[src/rtl/serial_subtractor.sv]
// serial_subtractor: bit-serial ripple-borrow subtractor for the Basys3 board.
// Computes D = A - B - Bin one bit per clock, LSB first. A debounced press of
// btnC starts an operation. The switches supply A, B and Bin. The LEDs show D,
// the borrow-out and a done flag.
//
// Timing from start_pulse (cycle t): LOAD in t+1, SHIFT in t+2..t+1+WIDTH.
// The result is committed to led at the clock edge that ends the last SHIFT
// cycle. Nothing is written to led before that edge, so a reset during an
// operation never leaves a partial result on the LEDs.
module serial_subtractor #(
    parameter int WIDTH           = 4,
    parameter int DEBOUNCE_CYCLES = 1000000
) (
    input  logic               clk,
    input  logic               rst,
    input  logic [2*WIDTH:0]   sw,
    input  logic               btnC,
    output logic [WIDTH+1:0]   led
);

    localparam int CNT_W = (DEBOUNCE_CYCLES > 1) ? $clog2(DEBOUNCE_CYCLES) : 1;
    localparam int BIT_W = (WIDTH > 1) ? $clog2(WIDTH) : 1;

    typedef enum logic [1:0] {
        S_IDLE  = 2'd0,
        S_LOAD  = 2'd1,
        S_SHIFT = 2'd2,
        S_DONE  = 2'd3
    } state_t;

    // Input conditioning
    logic             sync1_q;
    logic             sync2_q;
    logic [CNT_W-1:0] db_cnt_q;
    logic [CNT_W-1:0] db_cnt_d;
    logic             stable_q;
    logic             stable_d;
    logic             stable_dly_q;
    logic             start_pulse;

    // FSM and datapath
    state_t           state_q;
    state_t           state_d;
    logic [WIDTH-1:0] a_sh_q;
    logic [WIDTH-1:0] a_sh_d;
    logic [WIDTH-1:0] b_sh_q;
    logic [WIDTH-1:0] b_sh_d;
    logic             br_q;
    logic             br_d;
    logic [BIT_W-1:0] bit_cnt_q;
    logic [BIT_W-1:0] bit_cnt_d;
    logic [WIDTH-1:0] res_q;
    logic [WIDTH-1:0] res_d;
    logic [WIDTH+1:0] led_q;
    logic [WIDTH+1:0] led_d;

    // Per-bit subtraction signals used during SHIFT
    logic             a_bit;
    logic             b_bit;
    logic             d_bit;
    logic             br_next;
    logic [WIDTH:0]   res_shift;
    logic             last_bit;

    // Debounce next-state: the level is accepted only after it has differed
    // from the stable level for DEBOUNCE_CYCLES consecutive cycles.
    always_comb begin
        db_cnt_d = db_cnt_q;
        stable_d = stable_q;
        if (sync2_q != stable_q) begin
            if (db_cnt_q == CNT_W'(DEBOUNCE_CYCLES - 1)) begin
                stable_d = sync2_q;
                db_cnt_d = '0;
            end else begin
                db_cnt_d = db_cnt_q + CNT_W'(1);
            end
        end else begin
            db_cnt_d = '0;
        end
    end

    // Synchronizer, debounce and edge-detect registers
    always_ff @(posedge clk) begin
        if (rst) begin
            sync1_q      <= 1'b0;
            sync2_q      <= 1'b0;
            db_cnt_q     <= '0;
            stable_q     <= 1'b0;
            stable_dly_q <= 1'b0;
        end else begin
            sync1_q      <= btnC;
            sync2_q      <= sync1_q;
            db_cnt_q     <= db_cnt_d;
            stable_q     <= stable_d;
            stable_dly_q <= stable_q;
        end
    end

    // The pulse marks one cycle: the rising edge of the debounced level.
    assign start_pulse = stable_q & ~stable_dly_q;

    assign last_bit = (bit_cnt_q == BIT_W'(WIDTH - 1));

    // State register
    always_ff @(posedge clk) begin
        if (rst) begin
            state_q <= S_IDLE;
        end else begin
            state_q <= state_d;
        end
    end

    // Next-state logic. A start_pulse seen during LOAD or SHIFT is dropped.
    always_comb begin
        state_d = state_q;
        case (state_q)
            S_IDLE:  if (start_pulse) state_d = S_LOAD;
            S_LOAD:  state_d = S_SHIFT;
            S_SHIFT: if (last_bit) state_d = S_DONE;
            S_DONE:  if (start_pulse) state_d = S_LOAD;
            default: state_d = S_IDLE;
        endcase
    end

    // Output and datapath logic. Switches are sampled only in LOAD, so the
    // operation in flight is not affected by later switch changes.
    always_comb begin
        a_sh_d    = a_sh_q;
        b_sh_d    = b_sh_q;
        br_d      = br_q;
        bit_cnt_d = bit_cnt_q;
        res_d     = res_q;
        led_d     = led_q;
        a_bit     = a_sh_q[0];
        b_bit     = b_sh_q[0];
        d_bit     = a_bit ^ b_bit ^ br_q;
        br_next   = (~a_bit & b_bit) | (~(a_bit ^ b_bit) & br_q);
        res_shift = {d_bit, res_q};
        case (state_q)
            S_IDLE: begin
                if (start_pulse) led_d[WIDTH+1] = 1'b0;
            end
            S_LOAD: begin
                a_sh_d    = sw[WIDTH-1:0];
                b_sh_d    = sw[2*WIDTH-1:WIDTH];
                br_d      = sw[2*WIDTH];
                bit_cnt_d = '0;
                res_d     = '0;
            end
            S_SHIFT: begin
                // New difference bit enters at the MSB; after WIDTH shifts
                // the first (LSB) difference bit sits at bit 0.
                res_d     = res_shift[WIDTH:1];
                br_d      = br_next;
                a_sh_d    = a_sh_q >> 1;
                b_sh_d    = b_sh_q >> 1;
                bit_cnt_d = bit_cnt_q + BIT_W'(1);
                if (last_bit) begin
                    led_d = {1'b1, br_next, res_shift[WIDTH:1]};
                end
            end
            S_DONE: begin
                if (start_pulse) led_d[WIDTH+1] = 1'b0;
            end
            default: ;
        endcase
    end

    // Datapath and LED registers
    always_ff @(posedge clk) begin
        if (rst) begin
            a_sh_q    <= '0;
            b_sh_q    <= '0;
            br_q      <= 1'b0;
            bit_cnt_q <= '0;
            res_q     <= '0;
            led_q     <= '0;
        end else begin
            a_sh_q    <= a_sh_d;
            b_sh_q    <= b_sh_d;
            br_q      <= br_d;
            bit_cnt_q <= bit_cnt_d;
            res_q     <= res_d;
            led_q     <= led_d;
        end
    end

    assign led = led_q;

endmodule

[config.mk]
export PLATFORM = asap7
export DESIGN_NAME = serial_subtractor
export DESIGN_NICKNAME = d
export VERILOG_FILES = /design/src/rtl/serial_subtractor.sv
export SDC_FILE = /design/constraint.sdc
export NUM_CORES = 1
export LEC_CHECK = 0
export BUFFER_PORTS_ARGS = -buffer_cell BUFx4_ASAP7_75t_R
export CORE_MARGIN = 1.2
export CORE_UTILIZATION = 52
export CORNER = TC
export DETAILED_ROUTE_END_ITERATION = 7
export PLACE_DENSITY_LB_ADDON = 0.2
export SETUP_SLACK_MARGIN = 30.0
export SLEW_MARGIN = 20
export SYNTH_ARGS = -nofsm -noshare
export SYNTH_HDL_FRONTEND = slang
export SYNTH_SLANG_ARGS = --single-unit
[constraint.sdc]
# times in ps, capacitances in fF
create_clock -name clk -period 330 [get_ports clk]
set_input_delay 66 -clock clk [delete_from_list [all_inputs] [get_ports clk]]
set_output_delay 66 -clock clk [all_outputs]
set_load 5 [all_outputs]
==> results of run 1 <==
==> worst max-delay path: cells and delay by family, from the launching register on <==
family        cells  cell delay [ps]
xor+xnor          1               48
simple gates      3              157
flops             1               72
==> logic make-up after synthesis <==
kind of cell    Yosys count
compound gates           57
xor+xnor                  5
fa+ha+maj                 1
buf+inv                  40
flops                    46
simple gates             99
==> sequential cells by signal (all words and copies together), names as in the netlist, 2 cells and up <==
signal and cells:
a_sh_q 4, b_sh_q 4, bit_cnt_q 2, db_cnt_q 20
led 6, res_q 3, state_q 2
==> routing by layer <==
metal / wire length (um) / vias to the layer above / part of all wire, % / GRT usage [%]
M1: - / 881 / - / -
M2: 215 / 1145 / 46 / 13.4
M3: 207 / 90 / 44 / 9.53
M4: 32 / 15 / 6.9 / 2.01
M5: 11 / 0 / 2.4 / 1.62
M6: 0 / 0 / 0 / 0
M7: 0 / - / 0 / 0
==> synthesized netlist by cell type <==
library cell / count
BUFx2_ASAP7_75t_R: 11
AOI21x1_ASAP7_75t_R: 3
NOR2x1_ASAP7_75t_R: 14
BUFx6f_ASAP7_75t_R: 2
FAx1_ASAP7_75t_R: 1
XOR2x2_ASAP7_75t_R: 4
AND2x2_ASAP7_75t_R: 11
OR4x1_ASAP7_75t_R: 10
INVx1_ASAP7_75t_R: 27
OA211x2_ASAP7_75t_R: 25
OA31x2_ASAP7_75t_R: 1
OAI21x1_ASAP7_75t_R: 9
OA21x2_ASAP7_75t_R: 7
AOI211x1_ASAP7_75t_R: 1
OR2x6_ASAP7_75t_R: 1
OR2x2_ASAP7_75t_R: 7
XNOR2x2_ASAP7_75t_R: 1
NOR3x1_ASAP7_75t_R: 1
OR3x1_ASAP7_75t_R: 21
AO21x1_ASAP7_75t_R: 11
AND3x1_ASAP7_75t_R: 11
DFFHQNx1_ASAP7_75t_R: 46
OR5x1_ASAP7_75t_R: 4
NAND2x1_ASAP7_75t_R: 19
==> final cells by class <==
class / count / area [sq um]
Multi-Input combinational cell: 162 / 16.5
Sequential cell: 46 / 13.4
Inverter: 27 / 1.18
Clock buffer: 7 / 0.773
Fill cell: 332 / 23.1
Tap cell: 56 / 1.63
Timing Repair Buffer: 22 / 2.17
==> path summary, 6_finish.rpt <==
| check | from | to | slack [ps] |
|---|---|---|---|
| worst max-delay path | db_cnt_q[1] | db_cnt_q[12] | 42 |
| worst min-delay path | btnC | sync1_q | 32 |
| worst max register to register | db_cnt_q[1] | db_cnt_q[12] | 42 |
| worst min register to register | sync1_q | sync2_q | 44 |
==> power groups by stage <==
stage	registers, mW	clock network [mW]	logic, mW
finish	0.164	0.0907	0.00901
global route	0.164	0.0963	0.00947
CTS	0.164	0.0925	0.00905
detailed placement	0.172	0	0.00905
global placement	0.172	0	0.00903
floorplan	0.172	0	0.00500
==> per-stage QoR <==
stage	area [sq um]	hold WS (ps)	setup WS [ps]	util (%)
after global placement	34.9	49.2	47.1	59.3
after floorplan	32.2	48.9	69.8	-
final	35.6	31.9	41.6	60.6
after CTS	35.6	30.4	42.9	60.6
after global routing	35.6	28.0	36.7	60.6
after detailed placement	34.9	49.2	43.5	59.3
==> summary.json, run 1 <==
{
  "sta": {
    "setup_total_neg_slack_ps": 0,
    "fin_crit_sh_pct": 87.4,
    "post-route-min-period_ps": 288,
    "final.setup_skew_ps": 6.10,
    "max_slew_margin_pct": 71.8,
    "fmax_mhz": 3470,
    "final-max-slew-violation-count": 0,
    "worst_pin_slew_ps": 90.3,
    "number_of_hold_violations_in_the_final_report": 0,
    "grt_setup_unrepaired": "false",
    "final-setup-viol-count": 0
  },
  "floorplan": {
    "die_w_um": 10.3,
    "die_area_sq_um": 105,
    "ios": 18,
    "die_h_um": 10.3,
    "core_area_sq_um": 58.8,
    "initial_utilization_pct": 54.7,
    "rows": 28
  },
  "power": {
    "pwr-share-clk_pct": 34.4,
    "switching_power_mw": 0.0537,
    "power.static_leakage_nw": 33.7,
    "seq_power_share_pct": 62.2,
    "peakVddDrop_uv": 1950,
    "power_density_nw_per_um2": 7390,
    "power.internal_mw": 0.210,
    "sw_frac_of_total_pct": 20.4,
    "power.combinational.fraction_pct": 3.4,
    "design_power_total_mw": 0.264
  },
  "cells_and_area": {
    "diodes": 0,
    "layout-area-overhead-vs-synth_pct": 10.8,
    "nNetsFinal": 277,
    "layout_common_cells": "46 x DFFHQNx1_ASAP7_75t_R, 27 x INVx1_ASAP7_75t_R, 25 x OA211x2_ASAP7_75t_R, 21 x OR3x1_ASAP7_75t_R, 19 x NAND2x1_ASAP7_75t_R",
    "layout.cells.most_common": "DFFHQNx1_ASAP7_75t_R",
    "post_route_cells_drive_above_1_share_pct": 32.6,
    "finish.cell_count_without_fillers": 320
  },
  "clock_network": {
    "worst_setup_hold_path_clk_slew_ps": 37,
    "tritoncts_buffers": 5,
    "cts_root_buf": "BUFx2_ASAP7_75t_R",
    "cts.htree.levels": 2,
    "postCtsSetupBuffers": 0,
    "cts_tree": "done",
    "cts.sinks": 46,
    "clockBufferDepth": 2,
    "clk-insertion-delay-late_ps": 55,
    "ctsResizeCount": 0,
    "post_cts_hold_buffer_count": 0
  },
  "grt": {
    "wire_length_of_the_first_global_routing_pass_um": 788,
    "grt_use_total_pct": 5.43,
    "first_global_vias": 1857,
    "grt_start_max_net_pins": 27,
    "grt_overflow_total": 0
  },
  "routing": {
    "dr.first_iter.drc_count": 83,
    "wl_per_cell_um": 1.46,
    "dr_total_vias": 2131,
    "post_drt_via_cell_ratio": 6.66,
    "drc": 0,
    "postRouteWirelength_um": 467,
    "tritonroute_pass_1_iters": 2,
    "route.antenna.remaining_nets": 0
  },
  "setup_path": {
    "critical_path.cell_chain": "OR5x1 -> OR4x1 -> XOR2x2 -> AND2x2",
    "critPathSlowestCell": "OR4x1_ASAP7_75t_R",
    "critPathArrivalTime_ps": 333,
    "slowest_delay_ps": 72,
    "r2r.worst_path.cells": 4,
    "worstPathRequired_ps": 375,
    "timing.critical_path.fanout_max": 9,
    "cp-start-kind": "flop",
    "endpoint_kind": "flop",
    "critPathKind": "flop to flop"
  },
  "worst_hold_path": {
    "timing.hold.worst_path_depth": 2,
    "holdCritPathClass": "input port to flop"
  },
  "synthesis": {
    "postSynthNetCount": 261,
    "netlist_instances": 248,
    "synth_simple_gate_area_share_pct": 28.2,
    "synth_adder_area_share_pct": 0.635,
    "synthTopCellsByArea": "DFFHQNx1_ASAP7_75t_R 42%, OA211x2_ASAP7_75t_R 9.1%, OR3x1_ASAP7_75t_R 5.7%, NAND2x1_ASAP7_75t_R 5.2%, NOR2x1_ASAP7_75t_R 3.8%",
    "yosys_warnings": 1,
    "synth_xor_xnor_area_share_pct": 2.49,
    "synth_seq_area_share_pct": 41.7,
    "synth_top_cell_area_share_pct": 41.7,
    "synth_compound_gate_area_share_pct": 19.9,
    "flip_flop_and_latch_count_after_synthesis": 46,
    "synth_top_cell_by_area": "DFFHQNx1_ASAP7_75t_R",
    "synth_cell_types": 24,
    "syn_area_per_cell_sq_um": 0.130,
    "syn-cell-area_sq_um": 32.2,
    "synth_comb_area_leader": "simple AND/OR/NAND/NOR gates"
  },
  "placed_design": {
    "numPlacedInstances": 313,
    "place_hpwl_um": 321,
    "place.gp.congestion": 0.531,
    "place.port_buffers": 17
  },
  "job": {
    "maxCapViolCount": 0
  },
  "status": {
    "run_status": "finished, final reports clean"
  }
}
Power figures use the tool's default switching activity.
==> inputs of run 2 (changes only) <==
CAP_MARGIN = 0   (was default)
clock period = 280 ps   (was 330 ps; I/O delays follow)
==> run 2 against run 1 <==
Die area unchanged. Cell area up 8.5%. Sequential cell count unchanged. Clock power up 16%. Sequential power up 18%. Non-clock buffer count up 30. Combinational power up 30%. Sequential share of layout area down 2.9 points. Via count up 7.0%. Setup slack worse by 14 ps.
==> summary.json, run 2 (synthesized netlist as in run 1, its figures left out) <==
{
  "status": {
    "run_status": "finished, final reports clean"
  },
  "clock_network": {
    "cts_root_buf": "BUFx2_ASAP7_75t_R",
    "clockBufferDepth": {"value": 2, "change": "unchanged"},
    "worst_setup_hold_path_clk_slew": {"value": 42, "unit": "ps", "change": "+5 ps"},
    "clk-insertion-delay-late": {"value": 56, "unit": "ps", "change": "+2 ps"},
    "cts.sinks": {"value": 46, "change": "unchanged"},
    "cts.htree.levels": {"value": 2, "change": "unchanged"},
    "tritoncts_buffers": {"value": 5, "change": "unchanged"},
    "cts_tree": "done"
  },
  "routing": {
    "drc": {"value": 0, "change": "unchanged"},
    "dr_total_vias": {"value": 2280, "change": "+7.0%"},
    "tritonroute_pass_1_iters": {"value": 4, "change": "+2"},
    "wl_per_cell": {"value": 1.59, "unit": "um", "change": "+8.6%"},
    "postRouteWirelength": {"value": 558, "unit": "um", "change": "+19%"},
    "post_drt_via_cell_ratio": {"value": 6.48, "change": "-2.7%"},
    "route.antenna.remaining_nets": {"value": 0, "change": "unchanged"},
    "dr.first_iter.drc_count": {"value": 64, "change": "-23%"}
  },
  "power": {
    "peakVddDrop": {"value": 1940, "unit": "uV", "change": "-0.54%"},
    "power.static_leakage": {"value": 40.5, "unit": "nW", "change": "+20%"},
    "power_density": {"value": 8000, "unit": "nW/um^2", "change": "+8.2%"}
  },
  "cells_and_area": {
    "layout_common_cells": "46 x DFFHQNx1_ASAP7_75t_R, 32 x BUFx3_ASAP7_75t_R, 27 x INVx1_ASAP7_75t_R, 25 x OA211x2_ASAP7_75t_R, 20 x OR3x1_ASAP7_75t_R",
    "nNetsFinal": {"value": 308, "change": "+11%"},
    "biggest_register": "db_cnt_q",
    "diodes": {"value": 0, "change": "unchanged"},
    "post_route_cells_drive_above_1_share": {"value": 40.2, "unit": "%", "change": "+7.6 points"},
    "layout-area-overhead-vs-synth_pct": 20.2,
    "layout.cells.most_common": "DFFHQNx1_ASAP7_75t_R",
    "largest_register_ff_count": {"value": 20, "change": "unchanged"},
    "layout.filler_cells": {"value": 325, "change": "-2.1%"}
  },
  "setup_path": {
    "reg2reg_launch_point": "db_cnt_q[11]",
    "worstPathRequired": {"value": 324, "unit": "ps", "change": "-51 ps"},
    "critPathKind": "flop to flop",
    "endpoint_kind": "flop",
    "timing.critical_path.fanout_max": {"value": 7, "change": "-2"},
    "critical_path.cell_chain": "OR5x1 -> OR4x1 -> BUFx6f -> OAI21x1 -> OA211x2",
    "critPathSlowestCell": "DFFHQNx1_ASAP7_75t_R",
    "critical_path.n_buffers_inverters": {"value": 1, "change": "+1"},
    "critPathTopFamily": "simple AND/OR/NAND/NOR gates",
    "critPathArrivalTime": {"value": 296, "unit": "ps", "change": "-37 ps"},
    "slowest_delay": {"value": 73, "unit": "ps", "change": "about the same"},
    "cp-start-kind": "flop",
    "worst_setup_path_startpoint": "db_cnt_q[11]"
  },
  "sta": {
    "post-route-min-period": {"value": 252, "unit": "ps", "change": "-36.2 ps"},
    "fmax": {"value": 3970, "unit": "MHz", "change": "+14%"},
    "final.setup_skew": {"value": 5.90, "unit": "ps", "change": "-0.198 ps"},
    "final-setup-viol-count": {"value": 0, "change": "unchanged"},
    "fin_crit_sh": {"value": 90.1, "unit": "%", "change": "+2.7 points"},
    "number_of_hold_violations_in_the_final_report": {"value": 0, "change": "unchanged"},
    "setup_total_neg_slack": {"value": 0, "unit": "ps", "change": "unchanged"},
    "worst_pin_slew": {"value": 83.6, "unit": "ps", "change": "-6.61 ps"},
    "final-max-slew-violation-count": {"value": 0, "change": "unchanged"},
    "max_slew_margin": {"value": 73.9, "unit": "%", "change": "+2.1 points"},
    "grt_setup_unrepaired": "true",
    "setup_slack": {"value": 27.8, "unit": "ps", "change": "-13.8 ps"}
  },
  "floorplan": {
    "initial_utilization": {"value": 54.7, "unit": "%", "change": "unchanged"},
    "rows": {"value": 28, "change": "unchanged"},
    "die_area": {"value": 105, "unit": "sq um", "change": "unchanged"},
    "core_area": {"value": 58.8, "unit": "sq um", "change": "unchanged"},
    "die_h": {"value": 10.3, "unit": "um", "change": "unchanged"},
    "ios": {"value": 18, "change": "unchanged"},
    "die_w": {"value": 10.3, "unit": "um", "change": "unchanged"}
  },
  "worst_hold_path": {
    "worst_hold_startpoint": "btnC",
    "holdCritPathClass": "input port to flop"
  },
  "grt": {
    "grt_overflow_total": {"value": 0, "change": "unchanged"},
    "wire_length_of_the_first_global_routing_pass": {"value": 897, "unit": "um", "change": "+14%"},
    "grt_use_total": {"value": 6.33, "unit": "%", "change": "+0.90 points"},
    "first_global_vias": {"value": 2061, "change": "+11%"},
    "grt_start_max_net_pins": {"value": 23, "change": "-15%"}
  },
  "placed_design": {
    "place.port_buffers": {"value": 17, "change": "unchanged"},
    "place_hpwl": {"value": 362, "unit": "um", "change": "+13%"},
    "pre_cts_ws": {"value": 15.8, "unit": "ps", "change": "-27.7 ps"},
    "place.gp.congestion": {"value": 0.525, "change": "-1.2%"}
  },
  "job": {
    "maxCapViolCount": {"value": 0, "change": "unchanged"}
  }
}
run 2: cell types whose count changed in the layout (fill, tap and decap cells not counted), sizes merged:
cell  delta
BUF     +31
OA31     +1
run 2: path summary, 6_finish.rpt:
check                                     to  slack (ps)  depth (start not counted)
worst max-delay path            db_cnt_q[18]          28                          5
worst min-delay path                 sync1_q          20                          2
worst max register to register  db_cnt_q[18]          28                          5
worst min register to register       sync2_q          48                          1
run 2: layout make-up:
cell class / count / area, sq um / share of cell area, %
clock buffers: 8 / 0.758 / 1.96
repair buffers: 52 / 4.97 / 12.9
flip-flops and latches: 46 / 13.4 / 34.7
multi-input cells: 163 / 16.7 / 43.2
inverters: 27 / 1.18 / 3.05
well taps: 56 / 1.63 / 4.22
run 2: metrics by stage:
step	total power, mW	util, %	instances	cell area (sq um)	hold slack [ps]
finish	0.309	65.8	352	38.7	19.6
global route	0.318	65.8	352	38.7	13.7
CTS	0.311	63.9	341	37.6	17.5
detailed placement	0.213	60.7	322	35.7	49.7
global placement	0.213	60.7	322	35.7	49.1
floorplan	0.208	-	248	32.2	48.9
run 2: repair_timing:
item                                    in CTS  in global routing
hold buffers                                 0                  0
pin swaps                                    3                 13
cloned                                       0                  1
endpoints found under the setup margin       8                 17
setup buffers                               11                 10
gates resized for setup                      1                  1
run 2: metal layers:
layer | part of all wire [%] | GRT usage [%] | wire, um
M6 | 0 | 0 | 0
M5 | 2.2 | 2.04 | 12
M3 | 45 | 11.5 | 250
M7 | 0 | 0 | 0
M4 | 9.1 | 1.93 | 51
M2 | 44 | 15.4 | 243
run 2: report_power, final:
group / internal [mW] / switching, mW
Clock: 0.0431 / 0.0615
Combinational: 0.00707 / 0.00458
Sequential: 0.193 / 0.000312
